$ cat config.mk
export PLATFORM = ihp-sg13g2
export DESIGN_NAME = power_accum
export DESIGN_NICKNAME = d
export VERILOG_FILES = /design/src/rtl/power_accum.sv
export SDC_FILE = /design/constraint.sdc
export NUM_CORES = 1
export LEC_CHECK = 0
export BUFFER_PORTS_ARGS = -buffer_cell sg13g2_buf_2
export CORE_MARGIN = 24
export CORE_UTILIZATION = 50
export CTS_CLUSTER_DIAMETER = 150
export CTS_CLUSTER_SIZE = 4
export DETAILED_ROUTE_END_ITERATION = 10
export HOLD_SLACK_MARGIN = 0.12
export PLACE_DENSITY = 0.65
export SLEW_MARGIN = 0
export SYNTH_ARGS = -nofsm -noshare
export SYNTH_HDL_FRONTEND = slang
export SYNTH_SLANG_ARGS = --single-unit
$ cat constraint.sdc
create_clock -name clk -period 4.35 [get_ports clk]
set_clock_uncertainty 0.15 [all_clocks]
set_input_delay 0.2175 -clock clk [delete_from_list [all_inputs] [get_ports clk]]
set_output_delay 0.2175 -clock clk [all_outputs]
set_load 0.03 [all_outputs]
$ cat src/rtl/power_accum.sv
// power_accum -- windowed signal power estimator feeding the Log2 converter.
//
// Squares each accepted signed sample and sums the squares over WINDOW
// accepted samples. At the end of every window it emits the sum shifted
// right by SHIFT, clamped to OW bits, with a one-cycle valid strobe.
//
// Optional feature macro: POWER_ACCUM_DC_BLOCK_EN
//   When defined, each window's arithmetic mean of raw samples is tracked
//   in dc_mean. The value squared is (sample - dc_mean) instead of the raw
//   sample, so a constant offset contributes no power from the window after
//   the one that measured it.
//
// Ports:
//   clk       system clock
//   rst       asynchronous active-high reset
//   sample_i  [IW-1:0] signed input sample
//   valid_i   sample_i valid this cycle
//   clear_i   synchronous window abort/restart (drops partial window)
//   power_o   [OW-1:0] averaged window power, unsigned
//   valid_o   one-cycle strobe, power_o/sat_o updated
//   sat_o     power_o was clamped for this window (qualified by valid_o)
module power_accum #(
  parameter int IW     = 16,
  parameter int WINDOW = 256,
  parameter int SHIFT  = 8,
  parameter int OW     = 32
) (
  input  logic          clk,
  input  logic          rst,
  input  logic [IW-1:0] sample_i,
  input  logic          valid_i,
  input  logic          clear_i,
  output logic [OW-1:0] power_o,
  output logic          valid_o,
  output logic          sat_o
);

  localparam int LW = $clog2(WINDOW);
  localparam int CW = (LW > 0) ? LW : 1;
`ifdef POWER_ACCUM_DC_BLOCK_EN
  localparam int SQ_W = 2*IW + 2;
`else
  localparam int SQ_W = 2*IW;
`endif
  localparam int ACC_W = SQ_W + LW;
  // Extended width for the shift/clamp; always wider than OW so the clamp
  // compare has at least one bit above the output range.
  localparam int EW = (ACC_W > OW) ? ACC_W : OW + 1;
  localparam logic [CW-1:0] LAST_CNT = CW'(WINDOW - 1);
  localparam logic [EW-1:0] OUT_MAX  = {{(EW-OW){1'b0}}, {OW{1'b1}}};

  // Stage 1
  logic              s1_valid_q, s1_valid_d;
  logic [SQ_W-1:0]   sq_q, sq_d;
  // Stage 2
  logic [CW-1:0]     cnt_q, cnt_d;
  logic [ACC_W-1:0]  acc_q, acc_d;
  logic [OW-1:0]     power_q, power_d;
  logic              valid_q, valid_d;
  logic              sat_q, sat_d;

  logic              take;
  logic              close;
  logic [ACC_W-1:0]  sum;
  logic [EW-1:0]     sum_ext;
  logic [EW-1:0]     shifted;
  logic signed [SQ_W-1:0] sq_in;
  logic signed [SQ_W-1:0] prod;

  // A sample coincident with clear_i is dropped.
  assign take = valid_i && !clear_i;

  // Window closes when stage 1 carries the last sample; clear_i wins.
  assign close = s1_valid_q && (cnt_q == LAST_CNT) && !clear_i;

`ifdef POWER_ACCUM_DC_BLOCK_EN
  logic signed [IW-1:0] dc_mean_q, dc_mean_d;
  logic [IW-1:0]        s1_raw_q, s1_raw_d;
  logic [IW+LW-1:0]     raw_q, raw_d;
  logic [IW+LW-1:0]     raw_total;
  logic [IW-1:0]        new_mean;
  logic [IW-1:0]        mean_eff;
  logic signed [IW:0]   diff;

  assign raw_total = raw_q + {{LW{s1_raw_q[IW-1]}}, s1_raw_q};
  // Taking the upper IW bits equals an arithmetic right shift by LW
  // truncated back to IW bits; the mean always fits in IW bits.
  assign new_mean  = raw_total[IW+LW-1:LW];
  // Forward the freshly computed mean to a sample arriving on the closing
  // edge, so every sample of a window sees the previous window's mean.
  assign mean_eff  = close ? new_mean : dc_mean_q;

  always_comb begin
    diff  = {sample_i[IW-1], sample_i} - {mean_eff[IW-1], mean_eff};
    sq_in = {{(SQ_W-IW-1){diff[IW]}}, diff};
    prod  = sq_in * sq_in;
  end

  always_comb begin
    s1_raw_d  = take ? sample_i : s1_raw_q;
    raw_d     = raw_q;
    dc_mean_d = dc_mean_q;
    if (clear_i) begin
      raw_d = '0;
    end else if (s1_valid_q) begin
      raw_d = (cnt_q == '0) ? {{LW{s1_raw_q[IW-1]}}, s1_raw_q} : raw_total;
      if (close) begin
        dc_mean_d = new_mean;
      end
    end
  end

  always_ff @(posedge clk or posedge rst) begin
    if (rst) begin
      dc_mean_q <= '0;
      s1_raw_q  <= '0;
      raw_q     <= '0;
    end else begin
      dc_mean_q <= dc_mean_d;
      s1_raw_q  <= s1_raw_d;
      raw_q     <= raw_d;
    end
  end
`else
  // Sign-extend to the square width; the low SQ_W bits of the product are
  // exact, including (-2^(IW-1))^2 = 2^(2*IW-2).
  always_comb begin
    sq_in = {{IW{sample_i[IW-1]}}, sample_i};
    prod  = sq_in * sq_in;
  end
`endif

  // Stage 1: square the accepted sample.
  always_comb begin
    s1_valid_d = take;
    sq_d       = take ? prod : sq_q;
  end

  assign sum     = acc_q + {{LW{1'b0}}, sq_q};
  assign sum_ext = EW'(sum);
  assign shifted = sum_ext >> SHIFT;

  // Stage 2: accumulate, close window, clamp.
  always_comb begin
    cnt_d   = cnt_q;
    acc_d   = acc_q;
    power_d = power_q;
    sat_d   = sat_q;
    valid_d = 1'b0;
    if (clear_i) begin
      cnt_d = '0;
      acc_d = '0;
    end else if (s1_valid_q) begin
      // First sample of a window loads fresh; no separate clear needed
      // between back-to-back windows.
      acc_d = (cnt_q == '0) ? {{LW{1'b0}}, sq_q} : sum;
      if (cnt_q == LAST_CNT) begin
        cnt_d   = '0;
        valid_d = 1'b1;
        if (shifted > OUT_MAX) begin
          power_d = '1;
          sat_d   = 1'b1;
        end else begin
          power_d = shifted[OW-1:0];
          sat_d   = 1'b0;
        end
      end else begin
        cnt_d = cnt_q + CW'(1);
      end
    end
  end

  always_ff @(posedge clk or posedge rst) begin
    if (rst) begin
      s1_valid_q <= 1'b0;
      sq_q       <= '0;
      cnt_q      <= '0;
      acc_q      <= '0;
      power_q    <= '0;
      valid_q    <= 1'b0;
      sat_q      <= 1'b0;
    end else begin
      s1_valid_q <= s1_valid_d;
      sq_q       <= sq_d;
      cnt_q      <= cnt_d;
      acc_q      <= acc_d;
      power_q    <= power_d;
      valid_q    <= valid_d;
      sat_q      <= sat_d;
    end
  end

  assign power_o = power_q;
  assign valid_o = valid_q;
  assign sat_o   = sat_q;

endmodule

== After elaboration in Yosys (flattened, before gate mapping) ==
Index checks and enable logic that the tools add are counted.

* Reduce and logical (&&, ||, !) cells: 5
* $mul: 1
* Multiplexer cells: 11
* Add/subtract/negate cells: 2
* $lt $le $gt $ge: 1
* Bitwise gates (word level): 1
* Equality and inequality tests: 1

{| class="wikitable"
|+ Operator list
! operator !! number
|-
| 40-bit 2-to-1 mux || 3
|-
| 40-bit by 32-bit adder with 40-bit output || 1
|-
| 32-bit > comparator, second input constant || 1
|-
| 16-bit by 16-bit multiplier with 32-bit output || 1
|-
| 32-bit 2-to-1 mux || 1
|-
| 8-bit 2-to-1 mux || 3
|-
| 8-bit by 1-bit adder with 8-bit output, second input constant || 1
|-
| 8-bit equality test, second input constant || 1
|-
| 8-bit logical NOT || 1
|-
| 1-bit 2-to-1 mux || 4
|-
| 3-bit AND reduction || 1
|-
| 2-bit nonzero test || 1
|-
| 1-bit logical AND || 1
|-
| 1-bit logical NOT || 1
|-
| 1-bit NOT || 1
|}

* Register bits: 115
* Output and inout bits: 34
* Bits of input ports: 20
* Logic and storage cells: 29

== Longest topological paths before layout ==
Gate-level depths: netlist (run 1).

* Depth after elaboration: 4
* Mapped depth: 34
* Mapped depth without buffers: 21

== Worst setup path after synthesis (run 1) ==
OpenSTA, ideal clock, no wires.

* Path kind: input-to-reg
* Start: input sample_i[2]
* End: register sq_q[24]
* Required time: 4072 ps
* Data arrival time: 3285 ps
* Path buffers: 5
* Setup slack: 787 ps
* Stages on the path: 26
* Library setup time: 128 ps
* Cell sequence: buf_8 buf_16 buf_4 nand2_1 xor2_1 xnor2_1 buf_1 and2_1 mux2_1 nor4_1 xnor2_1 xor2_1 a221oi_1 xnor2_1 xnor2_1 xor2_1 and3_1 buf_8 and2_2 nand4_1 inv_1 a22oi_1 a22oi_1 a21oi_2 xor2_1 o21ai_1

* Cells in the longest elaborated chain, start to end: 1

{| class="wikitable"
|+ Ends and longest elaborated chain
! item !! RTL line !! RTL
|-
| start: declaration || 30 || <nowiki>input logic [IW-1:0] sample_i,</nowiki>
|-
| 16-bit by 16-bit multiplier with 32-bit output || 129 || <nowiki>prod = sq_in * sq_in;</nowiki>
|-
| end signal: assignment || 184 || <nowiki>sq_q <= sq_d;</nowiki>
|-
| end: declaration || 54 || <nowiki>logic [SQ_W-1:0] sq_q, sq_d;</nowiki>
|}

No other way between the ends.
A chain may end at the register's enable or synchronous reset.

== Worst setup path in the final report (run 1) ==
* Start: input sample_i[2]
* End: register sq_q[29]

Same word-level chain as after synthesis.

==> summary.md, run 1 <==
| Metric | Value |
|---|---|
| Status | finished with violations |
| Failing checks | max-fanout violations |
| Core box area | 0.07499 sq mm |
| Syn Std Cell Area | 0.03802 sq mm |
| Number of synthesized register bits | 112 |
| Wire per inst | roughly 25 um |
| Delay of the slowest critical-path stage | just under 0.3 ns |
| Max-fanout violation count | 1 |
| Max Clk Rate | roughly 0.25 GHz |
| Mean Syn Cell Area | 11.28 sq um |
| Vias per cell | 6.702 |
| Final net count | 3350 |
| Post-Syn Nets | 3391 |
| Synth Instances | 3371 |
| DIE AREA | 0.1048 sq mm |
| Worst-path cell chain | buf_2 > buf_1 > nand2_1 > xor2_1 > xor2_1 > a21oi_1 > o21ai_1 > nand4_1 > xnor2_1 > a221oi_1 > buf_1 > a21oi_1 > nor2_1 > xnor2_1 > xor2_1 > xnor2_1 > nor2_1 > nand2_1 > o21ai_1 > a221oi_1 > o21ai_1 > xnor2_1 > o21ai_1 |
| Leakage power | 2465 nW |
| Min-delay worst type | reg2reg |
| Post-Layout Cell Count | 3328 |
| Share of cells above drive strength 1 | 0.03606 |
| Slew Viols, Final | 0 |
| Fin crit share | 0.9318 |
| Max Buffers Root-to-Sink | 2 |
| Crit path DAT | 4.07 ns |
| CTS sink count | 112 |
| RSZ-0062 raised after global routing | yes |
| Clk Latency, worst-skew pair | 0.30 ns |
| Family with the most delay on the worst path | compound AO/OA/AOI/OAI gates |
| Final wirelength | 82010 um |
| Main flop type after synthesis | dfrbpq_1 |
| PwrDens | 226.6 mW/mm^2 |
| Max_cap viols | 0 |
| Filler cells | 4625 |
| Post-layout min period | a little over 4 ns |
| Yosys cell types | 39 |
| Clk pin slew, worst setup/hold paths | roughly 0.03 ns |
| Placer congestion estimate | between 0.5 and 0.6 |
| Reg2reg setup slack | between 0.4 and 0.5 ns |
| Reg2reg end | acc_q[39] |
| Initial DRT Pass Iterations | 5 |
| Initial antenna violation count | 0 |
| Post-DRT Antenna Nets | 0 |
| Die X | 323.7 um |
| Syn-to-layout area delta | -0.5487% |
| Sequential share of the synthesized area | 0.1443 |
| Initial Utilization | 0.5070 |
| Buffers & Inverters on Critical Path | 3 |
| Rel. slew slack | 0.7666 |
| VDD IR-drop max | 16.65 mV |
| Grt ovf | 0 |
| DRC viols | 0 |
| Placed cells | 3300 |
| CTS Buf Count | 17 |
| # Taps | 0 |
| Hold_sp | power_o[7] |
| Total inserted antenna cells | 0 |
| Setup CP Type | in2reg |
| CTS tree | built |
| R2r startpoint | sq_q[0] |
| Util after Layout | 0.5042 |
| Rows | 72 |
| Hold Path End | power_o[7] |
| DR vias | 22310 |
| Hold path cells | 2 |
| All-layer global routing usage | 0.09979 |
| Total power | 8.568 mW |
| Die height | 323.7 um |
| CP max-delay cell | nand4_1 |
| H-tree levels | 4 |
| Synthesis Warnings | 1 |
| Largest net degree at the start of global routing | 17 |
| Final Hold Viols | 0 |
| Root buf cell | buf_8 |
| Worst Path Required | 4.37 ns |
| Worst-path maximum fanout | 7 |
| First-pass GRT wire length | around 130000 um |
| Critical Path Sink Type | flip-flop |
| Worst-margin pin slew | 0.5853 ns |
| Reg2Reg Depth | 21 |
| # setup viols final | 0 |
| Startpoint Class | input pin |
| Dpl hpwl | between 60000 and 70000 um |
| Initial DRC count | between 1000 and 1500 |
| Input/output buffers | 52 |
| Vias in the first global route | 21260 |
| # IOs | 54 |
==> flip-flops by register name (all words and copies together) (netlist names) <==
name,count
valid_o,1
s1_valid_q,1
cnt_q,8
acc_q,40
sq_q,30
power_o,32
==> routing by layer <==
metal   vias to the layer above  global-route usage  wire [um]
Metal5                        -                   0         34
Metal4                        4            0.005903       5018
Metal3                      831              0.1589      36670
Metal2                    10180              0.2432      40290
Metal1                    11290                   -          -
==> worst register-to-register path, stage by stage, from the launching register on <==
cell and delay, ns:
dfrbpq_1 0.22, nand3_1 0.16, o21ai_1 0.24, a21o_1 0.18
nand3_1 0.11, a22oi_1 0.15, nor3_1 0.13, a21o_1 0.17
a221oi_1 0.28, a221oi_1 0.20, a221oi_1 0.23, nor2_1 0.08
o21ai_1 0.26, nand2_1 0.17, a21oi_1 0.18, and2_1 0.19
and3_1 0.20, and2_1 0.15, and2_1 0.14, o21ai_1 0.07
a22oi_1 0.10, nor2_1 0.04
==> stage by stage <==
step | setup TNS (ns) | instance area (sq um) | worst slack (ns) | hold WS, ns
floorplan | 0 | 38020 | 0.7867 | 0.1401
global placement | 0 | 36950 | 0.1465 | 0.1198
detailed placement | 0 | 36950 | 0.02443 | 0.1252
CTS | 0 | 37750 | 0.3228 | 0.1343
global route | -0.007371 | 37810 | -0.007371 | 0.1459
finish | 0 | 37810 | 0.2967 | 0.1300
==> timing repair <==
item,4_1_cts,5_1_grt
endpoints found under the hold margin,8,0
setup buffers,0,8
hold buffers,3,0
setup endpoints to repair,0,7
gates resized for setup,0,0
==> Yosys cell counts (all sizes together) (8+ instances only) <==
| cell | count | area share |
|---|---|---|
| mux2 | 58 | 0.028 |
| or2 | 52 | 0.012 |
| nand2 | 371 | 0.071 |
| nor3 | 90 | 0.021 |
| a21o | 81 | 0.027 |
| buf | 438 | 0.10 |
| a21oi | 232 | 0.056 |
| nor2b | 37 | 0.0089 |
| nand3b | 23 | 0.0077 |
| nand4 | 53 | 0.015 |
| inv | 99 | 0.014 |
| a22oi | 114 | 0.033 |
| dfrbpq | 112 | 0.14 |
| xnor2 | 334 | 0.13 |
| nor2 | 316 | 0.061 |
| o21ai | 374 | 0.089 |
| or3 | 16 | 0.0053 |
| a221oi | 67 | 0.026 |
| nor4 | 29 | 0.0089 |
| and4 | 8 | 0.0031 |
| nand2b | 69 | 0.016 |
| nand3 | 79 | 0.019 |
| xor2 | 152 | 0.058 |
| and2 | 128 | 0.031 |
| and3 | 30 | 0.010 |
==> layout by cell type (no fill, tap or decap), types with 3 or more instances in the layout <==
cell type / instances
nor4_1: 27
nand3_1: 79
and4_1: 8
a21oi_1: 229
or3_1: 16
a221oi_1: 67
a21o_1: 81
buf_2: 84
inv_1: 97
or2_1: 52
buf_1: 287
nand4_1: 53
dfrbpq_1: 112
xnor2_1: 334
buf_16: 16
nand2_2: 4
xor2_1: 152
nand3b_1: 23
nand2_1: 367
nor3_1: 90
nor2b_1: 36
a22oi_1: 114
and3_1: 30
dlygate4sd3_1: 3
buf_8: 3
or4_1: 7
o21ai_1: 374
mux2_1: 58
a21oi_2: 3
nor2_1: 314
nand2b_1: 69
and2_1: 127
==> power by group <==
group	switching [mW]	internal [mW]	total, mW
clock network	0.283	0.550	0.835
registers	0.156	1.62	1.78
logic	3.53	2.42	5.95
==> cell families after synthesis <==
kind of cell	synth area share
xor+xnor	0.1856
simple gates	0.2933
buf+inv	0.1176
mux	0.02869
other cells	0.0001909
flops	0.1443
compound gates	0.2302
==> cell type report <==
cell class              instances  area (sq um)  area share
clock buffers                  17         749.3     0.01982
inverters                      99         542.5     0.01435
multi-input cells            2721         28050      0.7419
flip-flops and latches        112          5487      0.1451
tie cells                       1         7.258   0.0001920
repair buffers                378          2970     0.07856
==> how the worst max path moves through the flow <==
stage / end / start / cells past startpoint
CTS: acc_q[39] / sq_q[0] / 21
floorplan: sq_q[24] / sample_i[2] / 26
finish: sq_q[29] / sample_i[2] / 23
global route: sq_q[28] / sample_i[8] / 25
global placement: sq_q[29] / sample_i[9] / 24
detailed placement: sq_q[28] / sample_i[9] / 25
Note: power is estimated with default switching activity, not from simulation.
==> inputs of run 2 (changes only) <==
Settings changed: ABC_AREA set to 1, CORE_ASPECT_RATIO set to 0.5, PLACE_DENSITY 0.65 to 0.66, SETUP_SLACK_MARGIN set to 0.15.
==> summary.md, run 2 <==
| Metric | Value |
|---|---|
| Critical Path Sink Type | flip-flop |
| Compound-cell area share of the yosys netlist | 0.1254 (-0.1048) |
| Main flop type after synthesis | dfrbpq_1 |
| Slew Viols, Final | 0 (unchanged) |
| Worst-margin pin slew | 0.3894 ns (-0.1959 ns) |
| Post_cts resized | 0 (unchanged) |
| Initial antenna violation count | 0 (unchanged) |
| Mean Syn Cell Area | 10.60 sq um (-6.0%) |
| Vias per cell | 5.773 (-14%) |
| Worst-path maximum fanout | 8 (+1) |
| Final net count | 3208 (-4.2%) |
| Initial DRT Pass Iterations | 5 (unchanged) |
| Max Clk Rate | 0.2655 GHz (+7.6%) |
| DR vias | 18390 (-18%) |
| Die X | 411.4 um (+27%) |
| Max Buffers Root-to-Sink | 2 (unchanged) |
| # IOs | 54 (unchanged) |
| Yosys top cell area share | 0.1662 (+0.02182) |
| CTS tree | built |
| Xor/xnor share of the synthesized area | 0.1495 (-0.03612) |
| Grt ovf | 0 (unchanged) |
| Crit path DAT | 3.71 ns (-0.36 ns) |
| Top-count cell post-synth | nand2_1 |
| Simple-Gate Fraction of Synth Area | 0.4232 (+0.1299) |
| Startpoint Class | input pin |
| Post-Syn Nets | 3136 (-7.5%) |
| Hold Buf Count CTS | 0 (-3) |
| Input/output buffers | 52 (unchanged) |
| Yosys cell types | 36 (-7.7%) |
| Synth area leaders | dfrbpq_1 17%, nand2_1 15%, xnor2_1 12%, nand3_1 9.5%, inv_1 6.8% |
| Dpl hpwl | 57590 um (-16%) |
| Rows | 47 (-35%) |
| Total inserted antenna cells | 0 (unchanged) |
| Largest family of logic cells by synthesized area | simple AND/OR/NAND/NOR gates |
| First-pass GRT wire length | 106200 um (-18%) |
| Synthesis Warnings | 1 (unchanged) |
| Root buf cell | buf_16 |
| Placer congestion estimate | 0.5323 (+3.5%) |
| DIE AREA | 0.09451 sq mm (-9.8%) |
| Share of cells above drive strength 1 | 0.1108 (+0.07474) |
| Vias in the first global route | 18330 (-14%) |
| H-tree levels | 4 (unchanged) |
| CTS Buf Count | 17 (unchanged) |
| Post-synth top cells | 671 x nand2_1, 414 x inv_1, 345 x nand3_1 |
| All-layer global routing usage | 0.09056 (-0.009231) |
| Worst Path Required | 4.30 ns (-0.07 ns) |
| Dpl ws | 0.4185 ns (+0.3941 ns) |
| Min-delay worst type | reg2reg |
| Initial Utilization | 0.5115 (+0.004541) |
| Largest area contributor in the netlist | dfrbpq_1 |
| Die height | 229.7 um (-29%) |
| Multiplexer share of the synthesized area | 0.0005495 (-0.02814) |
| Status | finished with violations |
| CTS sink count | 112 (unchanged) |
| Number of synthesized register bits | 112 (unchanged) |
| Post-DRT Antenna Nets | 0 (unchanged) |
| Post-CTS Setup Bufs | 0 (unchanged) |
| Leakage power | 2075 nW (-16%) |
| VDD IR-drop max | 52.04 mV (+210%) |
| Setup CP Type | in2reg |
| Wire per inst | 20.84 um (-15%) |
| Max_cap viols | 0 (unchanged) |
| Most common cell after layout, fill and taps aside | nand2_1 |
| Reg with most FFs | acc_q |
| Syn Std Cell Area | 0.03302 sq mm (-13%) |
| Final wirelength | 66390 um (-19%) |
| Max-fanout violation count | 1 (unchanged) |
| Clk pin slew, worst setup/hold paths | 0.03 ns (about the same) |
| # setup viols final | 0 (unchanged) |
| Clk Latency, worst-skew pair | 0.22 ns (-0.08 ns) |
| Final Hold Viols | 0 (unchanged) |
| # Taps | 0 (unchanged) |
| Fin Setup TNS | 0 ns (unchanged) |
| PwrDens | 294.8 mW/mm^2 (+30%) |
| DRC viols | 0 (unchanged) |
| Fin crit share | 0.8660 (-0.06577) |
| Largest register FFs | 40 (unchanged) |
| Syn-to-layout area delta | 0.4889% |
| Post-layout min period | 3.767 ns (-0.2861 ns) |
| Rel. slew slack | 0.8447 (+0.07813) |
| Filler cells | 4074 (-12%) |
| Delay of the slowest critical-path stage | 0.23 ns (-0.06 ns) |
| Failing checks | max-fanout violations |
| Placed cells | 3169 (-4.0%) |
| Initial DRC count | 805 (-45%) |
| Largest net degree at the start of global routing | 17 (unchanged) |
| CP max-delay cell | nand3_1 |
| Core box area | 0.06455 sq mm (-14%) |
| Critical path's most frequent cell | nand2_1 |
| RSZ-0062 raised after global routing | no |
| Util after Layout | 0.5140 (+0.009825) |
| Final WS setup | 0.5828 ns (+0.2861 ns) |
| Post-Layout Cell Count | 3186 (-4.3%) |
| Commonest non-fill, non-tap cells in the layout | 671 x nand2_1, 414 x inv_1, 345 x nand3_1, 279 x nor2_1, 265 x xnor2_1 |
| Sequential share of the synthesized area | 0.1662 (+0.02182) |
| Synth Instances | 3116 (-7.6%) |
| Total power | 9.782 mW (+14%) |
-- run 2: changes by cell type in the layout (fill, tap and decap cells not counted), moves of 166 or more --
cell | previous run | this run
buf_1 | 287 | 106
inv_1 | 97 | 414
nand2_1 | 367 | 671
nand2_2 | 4 | 170
nand3_1 | 79 | 345
o21ai_1 | 374 | 124
-- run 2: routing by layer --
| layer | vias up | GRT usage | routed length [um] |
|---|---|---|---|
| Metal5 | - | 0.0009251 | 278 |
| Metal4 | 16 | 0.002505 | 2602 |
| Metal3 | 381 | 0.1688 | 33510 |
| Metal2 | 8036 | 0.1920 | 30000 |
| Metal1 | 9961 | - | - |
-- run 2: power breakdown --
group | internal (mW) | switching (mW) | total, mW
Sequential | 1.65 | 0.103 | 1.76
Combinational | 2.72 | 4.47 | 7.18
Clock | 0.564 | 0.278 | 0.843
-- run 2: through the flow --
step / cell area, sq um / hold slack [ns]
finish: 33180 / 0.1385
CTS: 33180 / 0.1419
floorplan: 33020 / 0.1214
global placement: 32410 / 0.1310
detailed placement: 32410 / 0.1324
global route: 33180 / 0.1571
-- run 2: path summary, 6_finish.rpt --
kind                                   from          end  slack, ns  cells past startpoint
worst min register to register  power_o[31]  power_o[31]       0.14                      2
worst min-delay path            power_o[31]  power_o[31]       0.14                      2
worst max register to register      sq_q[0]    acc_q[34]       1.01                     30
worst max-delay path            sample_i[7]     sq_q[29]       0.58                     36
min in group asynchronous               rst   power_o[6]       0.17                      2
max in group asynchronous               rst     acc_q[2]       2.74                      7
-- run 2: cells by family (layout without fill, tap and decap cells) --
logic type      Yosys count  in the layout
compound gates          423            423
xor+xnor                340            340
buf+inv                 560            630
flops                   112            112
mux                       1              1
other cells               1              1
simple gates           1679           1679
-- run 2: layout make-up --
class	instances	area (sq um)	share of cell area
inverter	452	2580	0.07776
clock buffer	17	771.1	0.02324
timing repair buffer	161	1268	0.03822
tie	1	7.258	0.0002187
sequential	112	5487	0.1654
multi-input combinational	2443	23070	0.6952
-- run 2: worst max-delay path: cells and delay by family --
family                 cells  cell delay [ns]
and+or+nand+nor           31             2.86
buffers and inverters      4             0.50
AOI/OAI and AO/OA          1             0.13
==> inputs of run 3 (changes only) <==
--- a/config.mk
+++ b/config.mk
@@ -8,5 +8,4 @@
 export ABC_AREA = 1
 export BUFFER_PORTS_ARGS = -buffer_cell sg13g2_buf_2
-export CORE_ASPECT_RATIO = 0.5
 export CORE_MARGIN = 24
 export CORE_UTILIZATION = 50
==> constraint.sdc (replaced) <==
create_clock -name clk -period 3.65 [get_ports clk]
set_clock_uncertainty 0.15 [all_clocks]
set_input_delay 0.73 -clock clk [delete_from_list [all_inputs] [get_ports clk]]
set_output_delay 0.73 -clock clk [all_outputs]
set_load 0.03 [all_outputs]
==> summary.md, run 3 (same netlist as run 2, synthesis figures left out) <==
| Metric | Value |
|---|---|
| Status | finished with violations |
| Failing checks | negative setup slack |
| Worst-margin pin slew | 0.5498 ns (+0.1604 ns) |
| DIE AREA | 0.09302 sq mm (-1.6%) |
| VDD IR-drop max | 19.90 mV (-62%) |
| Post-DRT Antenna Nets | 0 (unchanged) |
| WL Metal4 | 6276 um (+140%) |
| Max Buffers Root-to-Sink | 3 (+1) |
| Final wirelength | 78580 um (+18%) |
| Dpl hpwl | 64210 um (+11%) |
| All-layer global routing usage | 0.1059 (+0.01538) |
| Max Clk Rate | 0.2704 GHz |
| Reg2Reg Depth | 30 (unchanged) |
| Die height | 305.0 um (+33%) |
| Reg2reg setup slack | 0.40 ns (-0.61 ns) |
| Largest net degree at the start of global routing | 9 (-8) |
| R2r startpoint | acc_q[0] |
| Worst-path maximum fanout | 6 (-2) |
| Initial DRC count | 1324 (+64%) |
| Metal3 WL | 30760 um (-8.2%) |
| Final WS setup | -0.04850 ns (-0.6313 ns) |
| Rows | 67 (+43%) |
| PwrDens | 346.3 mW/mm^2 (+17%) |
| Initial Utilization | 0.5077 (-0.003796) |
| CTS sink count | 112 (unchanged) |
| Largest register FFs | 40 (unchanged) |
| CTS Buf Count | 25 (+8) |
| Startpoint Class | input pin |
| Total power | 14.73 mW (+51%) |
| RSZ-0062 raised after global routing | yes |
| Fin crit share | 1.013 |
| Clk pin slew, worst setup/hold paths | 0.03 ns (about the same) |
| Grt ovf | 0 (unchanged) |
| Final net count | 4209 (+31%) |
| Share of cells above drive strength 1 | 0.1727 (+0.06188) |
| Root buf cell | buf_8 |
| # setup viols final | 7 (+7) |
| Delay of the slowest critical-path stage | 0.14 ns (-0.09 ns) |
| Worst Path Required | 3.67 ns (-0.63 ns) |
| Core box area | 0.06504 sq mm (+0.75%) |
| Clk Latency, worst-skew pair | 0.29 ns (+0.07 ns) |
| Initial DRT Pass Iterations | 5 (unchanged) |
| # IOs | 54 (unchanged) |
| Max-fanout violation count | 0 (-1) |
| Syn-to-layout area delta | 28.79% |
| Post-Layout Cell Count | 4187 (+31%) |
| Placed cells | 3935 (+24%) |
| Total inserted antenna cells | 0 (unchanged) |
| First-pass GRT wire length | 124500 um (+17%) |
| Final Hold Viols | 0 (unchanged) |
| # Taps | 0 (unchanged) |
| Initial antenna violation count | 0 (unchanged) |
| Vias per cell | 5.440 (-5.8%) |
| CP max-delay cell | a21oi_2 |
| Wire length on Metal2 | 41440 um (+38%) |
| Reg with most FFs | acc_q |
| Leakage power | 1669 nW (-20%) |
| Die X | 305.0 um (-26%) |
| CTS tree | built |
| Input/output buffers | 52 (unchanged) |
| Hold Buf Count CTS | 0 (unchanged) |
| H-tree levels | 4 (unchanged) |
| Most common cell after layout, fill and taps aside | buf_1 |
| Wire per inst | 18.77 um (-9.9%) |
| Min-delay worst type | reg2reg |
| Rel. slew slack | 0.7807 (-0.06396) |
| Reg2reg end | acc_q[34] |
| Vias in the first global route | 21350 (+16%) |
| DR vias | 22780 (+24%) |
| Placer congestion estimate | 0.5347 (+0.45%) |
| Crit path DAT | 3.71 ns (about the same) |
| Slew Viols, Final | 0 (unchanged) |
| Hold_sp | power_o[26] |
| Critical path's most frequent cell | nand2_2 |
| Setup CP Type | in2reg |
| Max_cap viols | 0 (unchanged) |
| Hold Path End | power_o[26] |
| Post-layout min period | 3.698 ns |
| Commonest non-fill, non-tap cells in the layout | 947 x buf_1, 558 x nand2_1, 401 x inv_1, 345 x nand3_1, 283 x nand2_2 |
| Critical Path Sink Type | flip-flop |
| DRC viols | 0 (unchanged) |
| Hold path cells | 2 (unchanged) |
## run 3: layer usage
layer / up-vias / share of wire / GRT usage
Metal5: - / 0.0012 / 0
Metal3: 943 / 0.39 / 0.1530
Metal1: 11980 / - / -
Metal2: 9848 / 0.53 / 0.2789
Metal4: 8 / 0.080 / 0.005253
## run 3: worst max path at each step
stage | cells past startpoint | end | slack (ns) | from
after floorplan | 31 | sq_q[29] | 0.14 | sample_i[2]
after global placement | 38 | sq_q[29] | -0.33 | sample_i[4]
after detailed placement | 31 | sq_q[28] | -0.47 | sample_i[9]
after CTS | 36 | sq_q[28] | 0.09 | sample_i[3]
after global routing | 41 | sq_q[28] | -0.29 | sample_i[3]
final | 41 | sq_q[28] | -0.05 | sample_i[8]
## run 3: report_power, final
part / switching, mW / internal, mW
logic: 6.46 / 5.16
clock network: 0.347 / 0.659
registers: 0.123 / 1.97
## run 3: final cells by class
type / instances / area, sq um
repair buffers: 1154 / 9778
multi-input cells: 2443 / 23870
inverters: 452 / 2618
fillers: 3527 / 22510
flip-flops and latches: 112 / 5489
clock buffers: 25 / 763.9
tie cells: 1 / 7.258
## run 3: repair_timing
action                                  in CTS  in global routing
setup buffers                              167                 60
pin swaps                                  211                129
endpoints found under the setup margin      19                 38
gates resized for setup                    228                126
## run 3: metrics by stage
stage / cell area, sq um / hold slack [ns] / TNS, ns / setup slack (ns) / util
after floorplan: 33030 / 0.1214 / 0 / 0.1376 / -
after global placement: 38270 / 0.1300 / -4.046 / -0.3309 / 0.5884
after detailed placement: 38270 / 0.1367 / -6.293 / -0.4688 / 0.5884
after CTS: 41470 / 0.1470 / 0 / 0.09135 / 0.6377
after global routing: 42530 / 0.1591 / -3.983 / -0.2937 / 0.6539
final: 42530 / 0.1415 / -0.09963 / -0.04850 / 0.6539
## run 3: worst max-delay path: cells and delay by family
kind,cells,cell delay [ns]
simple gates,30,2.04
buf+inv,10,0.78
compound gates,1,0.14
